--- config.mk ---
export PLATFORM = ihp-sg13g2
export DESIGN_NAME = mem_arbiter
export DESIGN_NICKNAME = d
export VERILOG_FILES = /design/src/rtl/mem_arbiter.sv
export SDC_FILE = /design/constraint.sdc
export NUM_CORES = 1
export LEC_CHECK = 0
export BUFFER_PORTS_ARGS = -buffer_cell sg13g2_buf_2
export CAP_MARGIN = 20
export CORE_ASPECT_RATIO = 1.1
export CORE_MARGIN = 22
export CORE_UTILIZATION = 49
export DETAILED_ROUTE_END_ITERATION = 8
export GPL_ROUTABILITY_DRIVEN = 0
export PLACE_DENSITY = 0.88
export SYNTH_ARGS = -nofsm -noshare
export SYNTH_HDL_FRONTEND = slang
export SYNTH_SLANG_ARGS = --single-unit
--- constraint.sdc ---
create_clock -name clk_i -period 2.6 [get_ports clk_i]
set_input_delay 0.26 -clock clk_i [delete_from_list [all_inputs] [get_ports clk_i]]
set_output_delay 0.26 -clock clk_i [all_outputs]
set_load 0.1 [all_outputs]
--- src/rtl/mem_arbiter.sv ---
// Round-robin arbiter letting NUM_CH masters share one single-port synchronous SRAM.
// Define MEM_ARB_LOCK_EN to let a master lock the arbiter across several commands.
module mem_arbiter #(
  parameter int NUM_CH = 4,
  parameter int ADDR_W = 12,
  parameter int DATA_W = 16
) (
  input  logic                     clk_i,
  input  logic                     reset_ni,
  input  logic [NUM_CH-1:0]        req_i,
  input  logic [NUM_CH-1:0]        we_i,
  input  logic [NUM_CH*ADDR_W-1:0] addr_i,
  input  logic [NUM_CH*DATA_W-1:0] wdata_i,
  input  logic [NUM_CH-1:0]        lock_i,
  output logic [NUM_CH-1:0]        gnt_o,
  output logic [NUM_CH-1:0]        rvalid_o,
  output logic [DATA_W-1:0]        rdata_o,
  output logic [ADDR_W-1:0]        mem_addr_o,
  output logic                     mem_we_o,
  output logic [DATA_W-1:0]        mem_din_o,
  input  logic [DATA_W-1:0]        mem_dout_i
);

  localparam int                PTR_W    = $clog2(NUM_CH);
  localparam logic [PTR_W:0]    NUM_CH_W = (PTR_W+1)'(NUM_CH);
  localparam logic [PTR_W-1:0]  LAST_CH  = PTR_W'(NUM_CH - 1);

  logic [ADDR_W-1:0] addr_a  [NUM_CH];
  logic [DATA_W-1:0] wdata_a [NUM_CH];

  for (genvar g = 0; g < NUM_CH; g++) begin : g_unpack
    assign addr_a[g]  = addr_i[g*ADDR_W +: ADDR_W];
    assign wdata_a[g] = wdata_i[g*DATA_W +: DATA_W];
  end

  logic [NUM_CH-1:0] gnt_q,      gnt_d;
  logic [NUM_CH-1:0] rd_pend_q,  rd_pend_d;
  logic [ADDR_W-1:0] mem_addr_q, mem_addr_d;
  logic [DATA_W-1:0] mem_din_q,  mem_din_d;
  logic              mem_we_q,   mem_we_d;
  logic [PTR_W-1:0]  rr_ptr_q,   rr_ptr_d;

  logic [NUM_CH-1:0] elig;
  logic [PTR_W:0]    scan;
  logic              win_vld;
  logic [PTR_W-1:0]  win_idx;

`ifdef MEM_ARB_LOCK_EN
  logic             own_vld_q, own_vld_d;
  logic [PTR_W-1:0] own_q,     own_d;
`else
  logic unused_lock;
  assign unused_lock = ^lock_i;
`endif

  // A channel that is on the bus this cycle is masked so it cannot win twice in a row.
  always_comb begin
    // NOTE: every variable gets a default before any branch, so no latch is inferred.
    elig    = req_i & ~gnt_q;
`ifdef MEM_ARB_LOCK_EN
    if (own_vld_q) elig = elig & (NUM_CH'(1) << own_q);
`endif
    win_vld = 1'b0;
    win_idx = '0;
    scan    = '0;
    for (int off = 0; off < NUM_CH; off++) begin
      scan = {1'b0, rr_ptr_q} + (PTR_W+1)'(off);
      if (scan >= NUM_CH_W) scan = scan - NUM_CH_W;
      if (!win_vld && elig[scan[PTR_W-1:0]]) begin
        win_vld = 1'b1;
        win_idx = scan[PTR_W-1:0];
      end
    end
  end

  always_comb begin
    gnt_d      = '0;
    mem_we_d   = 1'b0;
    mem_addr_d = mem_addr_q;
    mem_din_d  = mem_din_q;
    rr_ptr_d   = rr_ptr_q;
    rd_pend_d  = gnt_q & ~{NUM_CH{mem_we_q}};
`ifdef MEM_ARB_LOCK_EN
    own_vld_d  = own_vld_q;
    own_d      = own_q;
    // An owner that lets its request lapse outside its grant cycle gives up the lock.
    if (own_vld_q && !req_i[own_q] && !gnt_q[own_q]) own_vld_d = 1'b0;
`endif
    if (win_vld) begin
      gnt_d[win_idx] = 1'b1;
      mem_we_d       = we_i[win_idx];
      mem_addr_d     = addr_a[win_idx];
      mem_din_d      = wdata_a[win_idx];
`ifdef MEM_ARB_LOCK_EN
      if (lock_i[win_idx]) begin
        own_vld_d = 1'b1;
        own_d     = win_idx;
      end else begin
        own_vld_d = 1'b0;
      end
      if (!own_vld_q) rr_ptr_d = (win_idx == LAST_CH) ? '0 : win_idx + 1'b1;
`else
      rr_ptr_d = (win_idx == LAST_CH) ? '0 : win_idx + 1'b1;
`endif
    end
  end

  always_ff @(posedge clk_i or negedge reset_ni) begin
    if (!reset_ni) begin
      gnt_q      <= '0;
      rd_pend_q  <= '0;
      mem_addr_q <= '0;
      mem_din_q  <= '0;
      mem_we_q   <= 1'b0;
      rr_ptr_q   <= '0;
`ifdef MEM_ARB_LOCK_EN
      own_vld_q  <= 1'b0;
      own_q      <= '0;
`endif
    end else begin
      // NOTE: state registers use non-blocking assignments so all of them update together.
      gnt_q      <= gnt_d;
      rd_pend_q  <= rd_pend_d;
      mem_addr_q <= mem_addr_d;
      mem_din_q  <= mem_din_d;
      mem_we_q   <= mem_we_d;
      rr_ptr_q   <= rr_ptr_d;
`ifdef MEM_ARB_LOCK_EN
      own_vld_q  <= own_vld_d;
      own_q      <= own_d;
`endif
    end
  end

  assign gnt_o      = gnt_q;
  assign rvalid_o   = rd_pend_q;
  assign rdata_o    = mem_dout_i;
  assign mem_addr_o = mem_addr_q;
  assign mem_we_o   = mem_we_q;
  assign mem_din_o  = mem_din_q;

endmodule

--- ihp-sg13g2_excerpts/config.mk ---
# From ihp-sg13g2/config.mk (excerpt)
# A value set with ?= is a default, which the design's own settings replace.
export DONT_USE_CELLS += \
sg13g2_lgcp_1 \
sg13g2_sighold \
sg13g2_slgcp_1 \
sg13g2_dfrbp_2
export CORE_MARGIN ?= 17.5
export PLACE_DENSITY ?= 0.65
export MIN_ROUTING_LAYER    ?= Metal2
export MAX_ROUTING_LAYER    ?= Metal5
--- ihp-sg13g2_excerpts/tech.lef ---
# From ihp-sg13g2/lef/sg13g2_tech.lef (excerpt)
LAYER Metal1
  TYPE ROUTING ;
  DIRECTION HORIZONTAL ;
  PITCH 0.42 ;
  WIDTH 0.16 ;
END Metal1
LAYER Metal2
  TYPE ROUTING ;
  DIRECTION VERTICAL ;
  PITCH 0.48 ;
  WIDTH 0.20 ;
END Metal2
LAYER Metal3
  TYPE ROUTING ;
  DIRECTION HORIZONTAL ;
  PITCH 0.42 ;
  WIDTH 0.20 ;
END Metal3
LAYER Metal4
  TYPE ROUTING ;
  DIRECTION VERTICAL ;
  PITCH 0.48 ;
  WIDTH 0.20 ;
END Metal4
LAYER Metal5
  TYPE ROUTING ;
  DIRECTION HORIZONTAL ;
  PITCH 0.42 ;
  WIDTH 0.20 ;
END Metal5
# From ihp-sg13g2/lef/sg13g2_stdcell.lef (excerpt)
SITE CoreSite
  CLASS CORE ;
  SIZE 0.48 BY 3.78 ;
END CoreSite
--- ihp-sg13g2_excerpts/setRC.tcl ---
# From ihp-sg13g2/setRC.tcl (excerpt)
# kohm/um and pF/um, for estimates until the routed wires are extracted.
set_layer_rc -layer Metal2 -resistance 2.53519E-03 -capacitance 1.69121E-04
set_layer_rc -layer Metal3 -resistance 1.54329E-03 -capacitance 1.82832E-04
set_layer_rc -layer Metal4 -resistance 6.31424E-04 -capacitance 1.66454E-04
set_layer_rc -layer Metal5 -resistance 6.84051E-04 -capacitance 8.57431E-05
set_wire_rc -signal -resistance 2.07259E-03 -capacitance 1.73072E-04
set_wire_rc -clock -resistance 2.48603E-03 -capacitance 1.44812E-04
--- ihp-sg13g2_excerpts/cells.lib ---
/* Parts of the Liberty data used for synthesis and timing (excerpt, values as in the source). It
   holds, for a selection of cell families, the type with the most instances after synthesis of run
   1. It also covers part of the worst setup path after synthesis of run 1. Delay tables are given
   for some arcs of that path, cut to the rows and columns near its slews and loads. Where several
   tables fit an arc's edges, the slowest sets its delay; tables that set no delay on this path are
   left out. The other tables are samples, cut to their first index points. Everything else is left
   out. */
/* ihp-sg13g2/lib/sg13g2_stdcell_typ_1p20V_25C.lib */
library (sg13g2_stdcell_typ_1p20V_25C) {
  delay_model : table_lookup;
  capacitive_load_unit (1,pf);
  leakage_power_unit : "1pW";
  time_unit : "1ns";
  voltage_unit : "1V";
  nom_temperature : 25;
  nom_voltage : 1.2;
  operating_conditions (sg13g2_stdcell_typ_1p20V_25C) {
    process : 1;
    temperature : 25;
    voltage : 1.2;
  }
  lu_table_template (TIMING_DELAY_7x7ds1) {
    variable_1 : input_net_transition;
    variable_2 : total_output_net_capacitance;
  }
  power_lut_template (passive_POWER_7x1ds1) {
    variable_1 : input_transition_time;
  }
  cell (sg13g2_a221oi_1) {
    area : 14.5152;
    cell_leakage_power : 157.856;
    pin (Y) {
      direction : "output";
      function : "!((A1*A2)+(B1*B2)+C1)";
      timing () {
        related_pin : "A2";
        timing_sense : negative_unate;
        timing_type : combinational;
        when : "(A1 * B1 * !B2 * !C1)";
        cell_rise (TIMING_DELAY_7x7ds1) {
          index_1 ("0.0186, 0.0966");
          index_2 ("0.001, 0.0234");
          values ( \
            "0.118621, 0.318279", \
            "0.148888, 0.349803" \
          );
        }
      }
    }
    pin (A1) {
      direction : "input";
      capacitance : 0.00296655;
    }
    pin (A2) {
      direction : "input";
      capacitance : 0.00300247;
    }
    pin (B1) {
      direction : "input";
      capacitance : 0.00292453;
    }
    pin (B2) {
      direction : "input";
      capacitance : 0.00302059;
    }
    pin (C1) {
      direction : "input";
      capacitance : 0.0028559;
    }
  }
  cell (sg13g2_buf_16) {
    area : 45.36;
    pin (X) {
      direction : "output";
      function : "A";
      timing () {
        related_pin : "A";
        timing_sense : positive_unate;
        timing_type : combinational;
        cell_rise (TIMING_DELAY_7x7ds1) {
          index_1 ("0.0186, 0.0966, 0.174");
          index_2 ("0.001, 0.3744");
          values ( \
            "0.0559696, 0.129942", \
            "0.09361, 0.168776", \
            "0.118026, 0.195208" \
          );
        }
      }
    }
    pin (A) {
      direction : "input";
      capacitance : 0.0170499;
    }
  }
  cell (sg13g2_buf_8) {
    area : 23.5872;
    pin (X) {
      direction : "output";
      function : "A";
      timing () {
        related_pin : "A";
        timing_sense : positive_unate;
        timing_type : combinational;
        cell_rise (TIMING_DELAY_7x7ds1) {
          index_1 ("0.0966, 0.174, 0.3294");
          index_2 ("0.001, 0.1872, 0.312");
          values ( \
            "0.0936785, 0.167695, 0.211413", \
            "0.118276, 0.194256, 0.23788", \
            "0.153844, 0.234287, 0.277558" \
          );
        }
      }
    }
    pin (A) {
      direction : "input";
      capacitance : 0.00856578;
    }
  }
  cell (sg13g2_dfrbpq_1) {
    area : 48.9888;
    cell_leakage_power : 510.516;
    pin (Q) {
      direction : "output";
      function : "IQ";
      timing () {
        related_pin : "CLK";
        timing_sense : non_unate;
        timing_type : rising_edge;
        cell_rise (TIMING_DELAY_7x7ds1) {
          index_1 ("0.0186, 0.0966, 0.174");
          index_2 ("0.108, 0.18");
          values ( \
            "0.456284, 0.655461", \
            "0.494267, 0.693571", \
            "0.519756, 0.718981" \
          );
        }
      }
    }
    pin (CLK) {
      direction : "input";
      capacitance : 0.00276968;
      internal_power () {
        rise_power (passive_POWER_7x1ds1) {
          index_1 ("0.0186, 0.0966");
          values ( \
            "0.0110468, 0.0106605" \
          );
        }
      }
    }
    pin (D) {
      direction : "input";
      capacitance : 0.00141962;
    }
    pin (RESET_B) {
      direction : "input";
      capacitance : 0.00508666;
    }
    ff (IQ,IQN) {
      clear : "RESET_B'";
      clocked_on : "CLK";
      next_state : "D";
    }
  }
  cell (sg13g2_inv_1) {
    area : 5.4432;
    cell_leakage_power : 63.0032;
    pin (Y) {
      direction : "output";
      function : "!(A)";
    }
    pin (A) {
      direction : "input";
      capacitance : 0.00286745;
    }
  }
  cell (sg13g2_mux2_1) {
    area : 18.144;
    cell_leakage_power : 246.339;
    pin (X) {
      direction : "output";
      function : "(!S*A0)+(S*A1)";
      timing () {
        related_pin : "A0";
        timing_sense : positive_unate;
        timing_type : combinational;
        cell_fall (TIMING_DELAY_7x7ds1) {
          index_1 ("0.0186, 0.0966, 0.174");
          index_2 ("0.001, 0.0234, 0.039");
          values ( \
            "0.0971854, 0.171616, 0.209093", \
            "0.128783, 0.204304, 0.241968", \
            "0.152721, 0.23051, 0.268471" \
          );
        }
      }
      timing () {
        related_pin : "S";
        timing_sense : negative_unate;
        timing_type : combinational;
        when : "(A0 * !A1)";
        cell_fall (TIMING_DELAY_7x7ds1) {
          index_1 ("0.0186, 0.0966, 0.174");
          index_2 ("0.001, 0.0234, 0.039");
          values ( \
            "0.138607, 0.204684, 0.240811", \
            "0.171992, 0.237997, 0.274246", \
            "0.193266, 0.259153, 0.295551" \
          );
        }
      }
    }
    pin (A0) {
      direction : "input";
      capacitance : 0.00278055;
    }
    pin (A1) {
      direction : "input";
      capacitance : 0.00288461;
    }
    pin (S) {
      direction : "input";
      capacitance : 0.00505031;
    }
  }
  cell (sg13g2_nor2b_1) {
    area : 9.072;
    cell_leakage_power : 130.258;
    pin (Y) {
      direction : "output";
      function : "!(A+!B_N)";
    }
    pin (A) {
      direction : "input";
      capacitance : 0.00292348;
    }
    pin (B_N) {
      direction : "input";
      capacitance : 0.00226593;
    }
  }
  cell (sg13g2_nor2b_2) {
    area : 12.7008;
    pin (Y) {
      direction : "output";
      function : "!(A+!B_N)";
      timing () {
        related_pin : "A";
        timing_sense : negative_unate;
        timing_type : combinational;
        cell_fall (TIMING_DELAY_7x7ds1) {
          index_1 ("0.3294, 0.6408");
          index_2 ("0.001, 0.0468");
          values ( \
            "0.06187, 0.209249", \
            "0.0779327, 0.285803" \
          );
        }
      }
    }
    pin (A) {
      direction : "input";
      capacitance : 0.00567165;
    }
    pin (B_N) {
      direction : "input";
      capacitance : 0.00268047;
    }
  }
}
# After elaboration in Yosys (flattened, before gate mapping)
# Index checks and enable logic that the tools add are counted.
# word_totals
ff_bits,39
output_inout_bits,53
word_cells,71
# op_classes
add_sub_neg,8
n_lt_le_gt_ge,11
eq_ne,1
n_mux,33
bitwise,5
reduce_logical,7
# ops
operator,n
16-bit binary-select mux with 2-bit select,1
16-bit 2-to-1 mux,2
12-bit binary-select mux with 2-bit select,1
12-bit 2-to-1 mux,2
2-bit 2-to-1 mux,9
2-bit by 3-bit less-than comparator with 1-bit output (second input constant),5
3-bit >= comparator (second input constant),4
1-bit 2-to-1 mux,11
1-bit binary-select mux with 2-bit select,5
4-bit AND,2
4-bit inverter,2
2-bit by 1-bit subtractor with 2-bit output (second input constant),4
2-bit by 2-bit adder with 3-bit output (second input constant),2
1-bit logical AND,4
4-bit 2-to-1 mux,1
2-bit by 1-bit adder with 3-bit output (second input constant),1
2-bit by 3-bit >= comparator with 1-bit output (second input constant),1
1-bit zero test,3
2-bit inverter with 3-bit output,1
2-bit by 1-bit adder with 2-bit output (second input constant),1
1-bit demux with 2-bit select,1
2-bit equality test (second input constant),1
2-bit by 1-bit >= comparator with 1-bit output (second input constant),1

# Depth between registers and ports, before layout
# Gate-level depths: netlist of run 1.
# logic_depth
word_depth,19
ltp_mapped,7

# Least setup slack after synthesis of run 1
# OpenSTA, ideal clock, no wires.
# synth_path
kind,flip-flop to flip-flop
start,"reg gnt_q[2], in the netlist gnt_o[2]"
end,"reg mem_addr_q[10], in the netlist mem_addr_o[10]"
setup_ns,0.139
arrival_ns,1.412
required_ns,2.461
path_slack_ns,1.049
path_stages_with_launch,8
n_path_buf,2
cell_sequence,dfrbpq_1 -> nor2b_2 -> mux2_1 -> a221oi_1 -> buf_8 -> buf_16 -> mux2_1 -> a221oi_1
# synth_via
elab_chain_cells,18
elab_cells_between_ends,28
classes_between,mux (19); bitwise (3); reduce/logical (6)
# synth_lines
item,line,source
start: declaration,36,"logic [NUM_CH-1:0] gnt_q, gnt_d;"
start signal: assignment,122,gnt_q <= gnt_d;
4-bit inverter *,59,elig = req_i & ~gnt_q;
4-bit AND *,59,
1-bit binary-select mux with 2-bit select,69,if (!win_vld && elig[scan[PTR_W-1:0]]) begin
1-bit 2-to-1 mux (implied by the code),69,
1-bit 2-to-1 mux,69,
1-bit zero test,69,
1-bit logical AND,69,
1-bit 2-to-1 mux,69,
1-bit zero test,69,
1-bit logical AND,69,
1-bit 2-to-1 mux,69,
1-bit zero test,69,
1-bit logical AND,69,
2-bit 2-to-1 mux,69,
2-bit inverter with 3-bit output (implied by the code),92,mem_addr_d = addr_a[win_idx];
12-bit binary-select mux with 2-bit select,92,
12-bit 2-to-1 mux (implied by the code) (2 in a row),92,
end signal: assignment,124,mem_addr_q <= mem_addr_d;
end: declaration,38,"logic [ADDR_W-1:0] mem_addr_q, mem_addr_d;"
# Every way passes the cells marked *; elsewhere a longest branch is shown, timed or not. The select of a mux whose other input is x is not followed.
# A chain may end at the register's enable or synchronous reset.

# Worst setup path in the final report of run 1
# layout_path
start,reg rr_ptr_q[1]
end,"reg mem_addr_q[7], in the netlist mem_addr_o[7]"
# layout_via
elab_chain_cells,18
elab_cells_between_ends,41
classes_between,add/sub (7); order compare (4); mux (23); bitwise (1); reduce/logical (6)
# layout_lines
item,line,source
start: declaration,41,"logic [PTR_W-1:0] rr_ptr_q, rr_ptr_d;"
start signal: assignment,127,rr_ptr_q <= rr_ptr_d;
branches (longest 18 deep; another with 2-bit by 1-bit adder with 3-bit output),-,
# Parallel ways; which one is timed is not known. The select of a mux whose other input is x is not followed.

# The excerpt's cells in the synthesized netlist of run 1
# synth_cells_by_type
lib_cell,n,total_area_um2
inv_1,114,620.5
mux2_1,57,1034.2
dfrbpq_1,39,1910.6
nor2b_1,35,317.5
a221oi_1,29,420.9
nor2b_2,5,63.5
buf_8,4,94.3
buf_16,3,136.1
types not in the excerpt (14),39,368.3
all cells,325,4966.0

# Cell delays on the worst setup path before layout of run 1
# OpenSTA, ideal clock, no wires.
# synth_path_start
kind,flip-flop to flip-flop
launch_clk_at_ns,0.0000
# synth_arcs
lib_cell,pins,edges,in_slew_ns,fanout,output_load_pF,cell_delay_ns,out_arrival_ns
dfrbpq_1,CLK to Q,rise to rise,0.0000,3,0.1081,0.4476,0.4476
nor2b_2,A to Y,rise to fall,0.4428,4,0.0136,0.1142,0.5617
mux2_1,A0 to X,fall to fall,0.0926,1,0.0030,0.1337,0.6954
a221oi_1,A2 to Y,fall to rise,0.0366,1,0.0087,0.1944,0.8899
buf_8,A to X,rise to rise,0.1774,8,0.0931,0.1567,1.0466
buf_16,A to X,rise to rise,0.0639,10,0.0510,0.0878,1.1344
mux2_1,S to X,rise to fall,0.0286,1,0.0030,0.1486,1.2830
a221oi_1,A2 to Y,fall to rise,0.0349,1,0.0014,0.1286,1.4116
# synth_capture
arrival_ns,1.4116
required_ns,2.4610
path_slack_ns,1.0494

==> impl_metrics.ini, run 1 <==
[status]
status = finished, final reports clean

[die]
pin_count = 195
rows = 27
tap_cells = 0
die_area_mm2 = 0.02094
fp.dieW_um = 140.0
core_area_mm2 = 0.009749
initial_utilization = 0.5094
die_h_um = 149.6

[drt]
drt_wl_total_um = 12620
drtIter0Drc = 141
highest_layer = Metal4
metal2_length_um = 7485
dr.pass1.iters = 4
dr_wl_metal3_um = 4799
avgRoutedWirePerCell_um = 25.80
vias = 2600
dr_wl_metal4_um = 332
ant_nets = 0
viasPerCell = 5.317
drc = 0

[worst_setup_path]
worst-setup-path-type = register to register
crit_path_start_kind = register
worstPathRequired_ns = 2.67
ff2ff_path_depth = 8
cp.arrival_ns = 1.82
cp_max_fo = 8
end_kind = register

[timing]
fin_ws_ns = 0.8539
max_slew.worst_pin.slew_ns = 0.2921
rsz0062_at_grt = false
setup_viol = 0
whs_ns = 0.2643
fin_crit_sh = 0.6716
drv_fanout = 0
finalMaxSlewViolations = 0
final_hold_viol_count = 0
min_period_ns = 1.746
finClkSkew_ns = 0.004878
fin_setup_tns_ns = 0
fmax_ghz = 0.5727
relSlewSlack = 0.8835

[clock_tree]
cts_hold_buf = 0
cts_setup_buffers = 0
post_cts_resized = 0
clock_sinks = 39
cts_buffers = 9
root_buffer = buf_4
max-clock-path-buffers = 2
cts_max_level = 3
cts_tree = done
cts.reportedPaths.clkPinSlew_ns = 0.04
clk_latency_ns = 0.22

[power]
power_frac_clock = 0.068
p_sw_mw = 1.685
p_comb_frac = 0.583
power_density_mw_per_mm2 = 595.5
p_sw_frac = 0.4472
internal_power_mw = 2.083
leakage_nw = 257.1
pwr-share-seq = 0.348
ir_drop_v = 0.003397

[grt]
grt_usage = 0.08238
antenna_found_initial = 0
overflow = 0
grt_start_max_net_pins = 9
grt_pass1_wl_um = 18510
grt_pass1_vias = 2623

[yosys]
synth_compound_area_frac = 0.09573
synthTopCellsByArea = dfrbpq_1, mux2_1, inv_1, a221oi_1, nor2b_1
synthSimpleGateAreaFrac = 0.09719
synth.distinct_cells = 22
synth_cells = 325
synth.avg_cell_area_um2 = 15.28
synthXorXnorAreaFrac = 0
yosys_warnings = 1
synth_comb_area_leader = multiplexers
syn_area_mm2 = 0.004966
ys_seq_elements = 39
synth_ff_type = dfrbpq_1
syn_nets = 467
ys_seq_area_frac = 0.3847
synth.area.mux_share = 0.2159
yosysTopAreaCell = dfrbpq_1
yosysTopAreaCellShare = 0.3847

[placement]
dpl.hpwl_um = 11030
port-buffer-count = 158
placed_area_mm2 = 0.006193
pre_cts_ws_ns = 0.7798

[layout]
syn2layout_area_growth_pct = 27.44
fin_nets = 632
final_area_mm2 = 0.006329
final_common_cell = buf_2
drive_above_1_share = 0.3599
layout_common_cells = buf_2, inv_1, mux2_1
antennaDiodeCount = 0

[job]
maxCapViolCount = 0

[min_path]
hold_class = input pin to asynchronous set/reset pin
path summary, 6_finish.rpt:
path / start / endpoint / slack [ns]
setup / recovery: rr_ptr_q[1] / mem_addr_o[7] / 0.85
hold / removal: reset_ni / rvalid_o[0] / 0.26
setup reg to reg: rr_ptr_q[1] / mem_addr_o[7] / 0.85
hold reg to reg: mem_we_o / rvalid_o[1] / 0.29
max in group asynchronous: reset_ni / mem_din_o[2] / 1.78
min in group clk_i: mem_we_o / rvalid_o[1] / 0.29
kinds of logic after synthesis:
| logic type | count (synthesis) |
|---|---|
| flops | 39 |
| buf+inv | 145 |
| compound gates | 34 |
| mux | 58 |
| simple gates | 49 |
cells in the mapped netlist (2+ instances only):
library cell	number
inv_1	114
and2_1	2
buf_1	24
buf_8	4
a221oi_1	29
a21oi_1	2
dfrbpq_1	39
nor2b_2	5
nor2b_1	35
mux2_1	57
buf_16	3
flip-flops by register name (all words and copies together), names as in the netlist:
name,flops
mem_din_o,16
mem_addr_o,12
gnt_o,4
rvalid_o,4
rr_ptr_q,2
mem_we_o,1
area by class of cell:
type	instances	area, µm²
clock buffers	9	130.6
clock inverters	1	5.443
fillers	494	3420
inverters	114	620.5
multi-input cells	141	2030
flip-flops and latches	39	1911
repair buffers	185	1631
power groups by stage:
stage | Clock (mW) | Sequential [mW] | Combinational [mW]
finish | 0.258 | 1.31 | 2.20
global route | 0.286 | 1.33 | 2.31
CTS | 0.264 | 1.32 | 2.21
detailed placement | 0 | 1.33 | 2.20
global placement | 0 | 1.31 | 2.17
floorplan | 0 | 2.23 | 1.03
layer usage:
layer	GRT usage	vias up
Metal5	0	-
Metal4	0	0
Metal3	0.1114	65
Metal2	0.2348	1172
Metal1	-	1363
per-stage QoR:
stage          instances  power, mW    util
6_report             489      3.769  0.6492
5_1_grt              489      3.926  0.6492
4_1_cts              489      3.788  0.6492
3_5_place_dp         479      3.525  0.6352
3_3_place_gp         479      3.480  0.6352
2_1_floorplan        325      3.263       -
critical path, stage by stage (launching register included):
cell and delay [ns]:
dfrbpq_1 0.22, inv_1 0.07, mux2_1 0.17, a221oi_1 0.18
buf_1 0.25, buf_1 0.17, buf_1 0.18, mux2_1 0.21
a221oi_1 0.15
(Power assumes the default switching activity.)
==> run 2, diff against run 1 <==
--- a/config.mk
+++ b/config.mk
@@ -9,10 +9,10 @@
 export CAP_MARGIN = 20
 export CORE_ASPECT_RATIO = 1.1
 export CORE_MARGIN = 22
-export CORE_UTILIZATION = 49
+export CORE_UTILIZATION = 46
 export DETAILED_ROUTE_END_ITERATION = 8
 export GPL_ROUTABILITY_DRIVEN = 0
-export PLACE_DENSITY = 0.88
+export PLACE_DENSITY = 0.83
 export SYNTH_ARGS = -nofsm -noshare
 export SYNTH_HDL_FRONTEND = slang
 export SYNTH_SLANG_ARGS = --single-unit
==> constraint.sdc (replaced) <==
create_clock -name clk_i -period 1.7 [get_ports clk_i]
set_input_delay 0.17 -clock clk_i [delete_from_list [all_inputs] [get_ports clk_i]]
set_output_delay 0.17 -clock clk_i [all_outputs]
set_load 0.1 [all_outputs]
==> run 2 against run 1 <==
- non-clock buffer count is 2 higher
- cell area increased by 0.66%
- combinational power grew 55%
- sequential power rose by 53%
- clock power rose by 53%
- via count down 5.1%
- utilization shrank 4.0 points
- sequential share of layout area down 0.20 points
- sequential cell count unchanged
- register-to-register slack got worse by 0.67 ns
- global-route usage fell by 0.33 points
- largest cell class unchanged
- largest power group unchanged
==> impl_metrics.ini, run 2 (synthesis gave the netlist of run 1 again) <==
[worst_setup_path]
crit_chain = inv_1 -> mux2_1 -> a221oi_1 -> buf_2 -> buf_1 -> mux2_1 -> a221oi_1
end_kind = register
r2r_slack_ns = 0.18
startpoint = rr_ptr_q[1]
ff2ff_path_depth = 7
cp.arrival_ns = 1.60
worstPathRequired_ns = 1.78
r2r-end = mem_din_o[15]
cp_max_fo = 7
crit_buf_inv = 3
max_stage_delay_ns = 0.21
reg2reg_from = rr_ptr_q[1]
cp_num_cells = 7
path_delay_family = buffers and inverters
crit_end = mem_din_o[15]
crit_path_start_kind = register
slowest_stage = dfrbpq_1
worst-setup-path-type = register to register

[layout]
layout_common_cells = buf_2, inv_1, mux2_1
final_common_cell = buf_2
drive_above_1_share = 0.3768
largest_reg_flops = 16
syn2layout_area_growth_pct = 28.28
post-route-util = 0.6087
antennaDiodeCount = 0
fin_nets = 634

[timing]
rsz0062_at_grt = false
drv_fanout = 0
relSlewSlack = 0.8937
fin_setup_tns_ns = 0
fin_crit_sh = 0.8946
whs_ns = 0.1582
final_hold_viol_count = 0
fmax_ghz = 0.6575
max_slew.worst_pin.slew_ns = 0.2664
finalMaxSlewViolations = 0
setup_viol = 0
min_period_ns = 1.521
finClkSkew_ns = 0.006914

[power]
total_power_mw = 5.808
ir_drop_v = 0.01341
power_density_mw_per_mm2 = 911.7
p_sw_mw = 2.582
p_sw_frac = 0.4445
power_frac_clock = 0.068
leakage_nw = 295.1
pwr-share-seq = 0.346
p_comb_frac = 0.586
internal_power_mw = 3.226

[clock_tree]
cts_buffers = 9
clock_sinks = 39
clk_latency_ns = 0.23
cts_tree = done
cts_max_level = 3
post_cts_resized = 0
max-clock-path-buffers = 2
cts.reportedPaths.clkPinSlew_ns = 0.04
cts_setup_buffers = 0
cts_hold_buf = 0
root_buffer = buf_4

[grt]
grt_usage = 0.07910
grt_pass1_vias = 2679
grt_start_max_net_pins = 9
antenna_found_initial = 0
overflow = 0
grt_pass1_wl_um = 18620

[drt]
dr.pass1.iters = 4
dr_wl_metal4_um = 90
drc = 0
metal2_length_um = 7305
viasPerCell = 5.026
avgRoutedWirePerCell_um = 25.53
drtIter0Drc = 129
dr_wl_metal3_um = 5138
vias = 2468
drt_wl_total_um = 12540
ant_nets = 0
highest_layer = Metal4

[status]
status = finished, final reports clean

[die]
tap_cells = 0
pin_count = 195
core_area_mm2 = 0.01047
fp.dieW_um = 143.1
die_area_mm2 = 0.02189
rows = 28
die_h_um = 153.0
initial_utilization = 0.4745

[min_path]
hold_class = input pin to asynchronous set/reset pin

[job]
maxCapViolCount = 0

[placement]
dpl.hpwl_um = 10910
port-buffer-count = 158
## run 2: cell count changes in the layout (fill, tap and decap cells not counted), sizes merged
cell,change
buf,+2
## run 2: stage by stage
| stage | instance area [µm²] | instances | setup WS [ns] |
|---|---|---|---|
| after floorplan | 4966 | 325 | 0.1494 |
| after global placement | 6234 | 481 | 0.1812 |
| after detailed placement | 6234 | 481 | 0.1174 |
| after CTS | 6370 | 491 | 0.1373 |
| after global routing | 6370 | 491 | 0.03716 |
| final | 6370 | 491 | 0.1792 |
## run 2: cell type report
| type | count | area [µm²] |
|---|---|---|
| inverters | 114 | 620.5 |
| clock buffers | 9 | 130.6 |
| flip-flops and latches | 39 | 1911 |
| multi-input cells | 141 | 2030 |
| fillers | 568 | 4095 |
| repair buffers | 187 | 1673 |
| clock inverters | 1 | 5.443 |
## run 2: power by group through the flow
stage          registers, mW  logic, mW  clock network (mW)
2_1_floorplan           3.41       1.58                   0
3_3_place_gp            2.01       3.37                   0
3_5_place_dp            2.02       3.42                   0
4_1_cts                 2.01       3.43               0.412
5_1_grt                 2.04       3.57               0.452
6_report                2.01       3.40               0.396
## run 2: worst min path at each step
| stage | start | to | slack [ns] | cells after the start |
|---|---|---|---|---|
| after floorplan | reset_ni | gnt_o[0] | 0.27 | 0 |
| after detailed placement | mem_we_o | rvalid_o[3] | 0.29 | 1 |
| after global routing | reset_ni | mem_din_o[11] | 0.14 | 1 |
| after global placement | gnt_o[3] | rvalid_o[3] | 0.29 | 1 |
| final | reset_ni | mem_din_o[11] | 0.16 | 1 |
| after CTS | reset_ni | mem_din_o[11] | 0.16 | 1 |
## run 2: layer usage
layer,vias to the layer above,GRT usage
Metal5,-,0
Metal4,0,0.0004208
Metal3,28,0.1162
Metal2,1076,0.2098
Metal1,1364,-
==> run 3, diff against run 2 <==
--- a/config.mk
+++ b/config.mk
@@ -13,6 +13,7 @@
 export DETAILED_ROUTE_END_ITERATION = 8
 export GPL_ROUTABILITY_DRIVEN = 0
 export PLACE_DENSITY = 0.83
+export SETUP_SLACK_MARGIN = 0.5
 export SYNTH_ARGS = -nofsm -noshare
 export SYNTH_HDL_FRONTEND = slang
 export SYNTH_SLANG_ARGS = --single-unit
==> run 3 against run 2 <==
- clock-buffer cell count up 5
- first-iteration DRC count up 3.9%
- final cell count up 3.1%
- critical endpoint is now mem_addr_o[6]
- largest cell class unchanged
==> impl_metrics.ini, run 3 (synthesis gave the netlist of run 1 again) <==
[drt]
viasPerCell = 4.953
metal2_length_um = 7415
dr_wl_metal4_um = 217
drtIter0Drc = 134
dr_wl_metal3_um = 5240
drc = 0
drt_wl_total_um = 12870
dr.pass1.iters = 4
avgRoutedWirePerCell_um = 25.44
vias = 2506
ant_nets = 0

[clock_tree]
clock_sinks = 39
cts_tree = done
cts.reportedPaths.clkPinSlew_ns = 0.05
cts_buffers = 9
clk_latency_ns = 0.23
max-clock-path-buffers = 2
cts_max_level = 3
root_buffer = buf_4

[die]
die_h_um = 153.0
fp.dieW_um = 143.1
tap_cells = 0
initial_utilization = 0.4745
rows = 28
die_area_mm2 = 0.02189
core_area_mm2 = 0.01047
pin_count = 195

[placement]
port-buffer-count = 158
placed_area_mm2 = 0.006256
dpl.hpwl_um = 10740

[grt]
grt_pass1_vias = 2744
grt_start_max_net_pins = 9
overflow = 0
grt_usage = 0.08027
grt_pass1_wl_um = 19000
antenna_found_initial = 0

[layout]
layout_common_cells = buf_2, inv_1, mux2_1
drive_above_1_share = 0.3972
final_area_mm2 = 0.006768
fin_nets = 644
final_common_cell = buf_2
largest_reg_flops = 16
syn2layout_area_growth_pct = 36.28
antennaDiodeCount = 0
fillers = 554

[worst_setup_path]
crit_path_start_kind = register
worstPathRequired_ns = 1.78
cp_max_fo = 8
worst-setup-path-type = register to register
end_kind = register
r2r_slack_ns = 0.31
cp.arrival_ns = 1.47

[timing]
fin_setup_tns_ns = 0
whs_ns = 0.1726
relSlewSlack = 0.9036
min_period_ns = 1.392
drv_fanout = 0
fin_crit_sh = 0.8190
max_slew.worst_pin.slew_ns = 0.2418
final_hold_viol_count = 0
fmax_ghz = 0.7182
finalMaxSlewViolations = 0
setup_viol = 0
finClkSkew_ns = 0.01078
rsz0062_at_grt = true

[power]
ir_drop_v = 0.008859
leakage_nw = 280.3
power_density_mw_per_mm2 = 936.5
total_power_mw = 6.338

[job]
maxCapViolCount = 0

[min_path]
hold_class = input pin to asynchronous set/reset pin

[status]
status = finished, final reports clean
[run 3: cell types whose count changed in the layout (fill, tap and decap cells not counted)]
cell | previous run | this run
dfrbpq_1 | 39 | 34
buf_8 | 0 | 5
dfrbpq_2 | 0 | 5
buf_4 | 11 | 12
buf_16 | 0 | 5
buf_1 | 19 | 24
inv_1 | 115 | 114
buf_2 | 166 | 165
inv_2 | 0 | 1
[run 3: worst max-delay path: stages (launching register included)]
cell      delay, ns
dfrbpq_2       0.20
inv_2          0.04
mux2_1         0.16
a221oi_1       0.21
buf_4          0.19
buf_8          0.09
buf_16         0.07
mux2_1         0.15
a221oi_1       0.14
[run 3: power breakdown]
group | internal (mW) | switching, mW
registers | 1.87 | 0.142
clock network | 0.229 | 0.220
logic | 1.56 | 2.32
[run 3: cell type report]
type / instances / area, µm² / area share
clock inverter: 1 / 5.443 / 0.0008043
timing repair buffer: 197 / 2023 / 0.2989
sequential: 39 / 1920 / 0.2836
clock buffer: 14 / 166.9 / 0.02466
multi-input combinational: 141 / 2030 / 0.3000
inverter: 114 / 622.3 / 0.09196
[run 3: metrics by stage]
step                utilization  setup WS [ns]  cells
finish                   0.6467         0.3077    506
global route             0.6467         0.2434    506
CTS                      0.6380         0.3265    502
detailed placement       0.5978         0.1352    480
global placement         0.5978         0.2086    480
floorplan                     -         0.3414    325
[run 3: final timing paths]
check	from	endpoint	cells past startpoint
worst max-delay path	rr_ptr_q[1]	mem_addr_o[6]	8
worst min-delay path	reset_ni	mem_din_o[13]	1
worst max register to register	rr_ptr_q[1]	mem_addr_o[6]	8
worst min register to register	gnt_o[2]	rvalid_o[2]	1
max in group asynchronous	reset_ni	mem_addr_o[1]	3
min in group clk_i	addr_i[16]	mem_addr_o[4]	4
[run 3: routing by layer]
layer   GRT usage  vias to the layer above  share of wire
Metal5          0                        -              0
Metal1          -                     1392              -
Metal4  0.0006312                        0          0.017
Metal3     0.1116                       31           0.41
Metal2     0.2207                     1083           0.58
[run 3: what timing repair did]
item / in CTS / in global routing
endpoints found under the hold margin: 0 / 0
hold buffers: 0 / 0
setup endpoints to repair: 31 / 35
pin swaps: 4 / 6
setup buffers: 7 / 4
gates resized for setup: 29 / 3
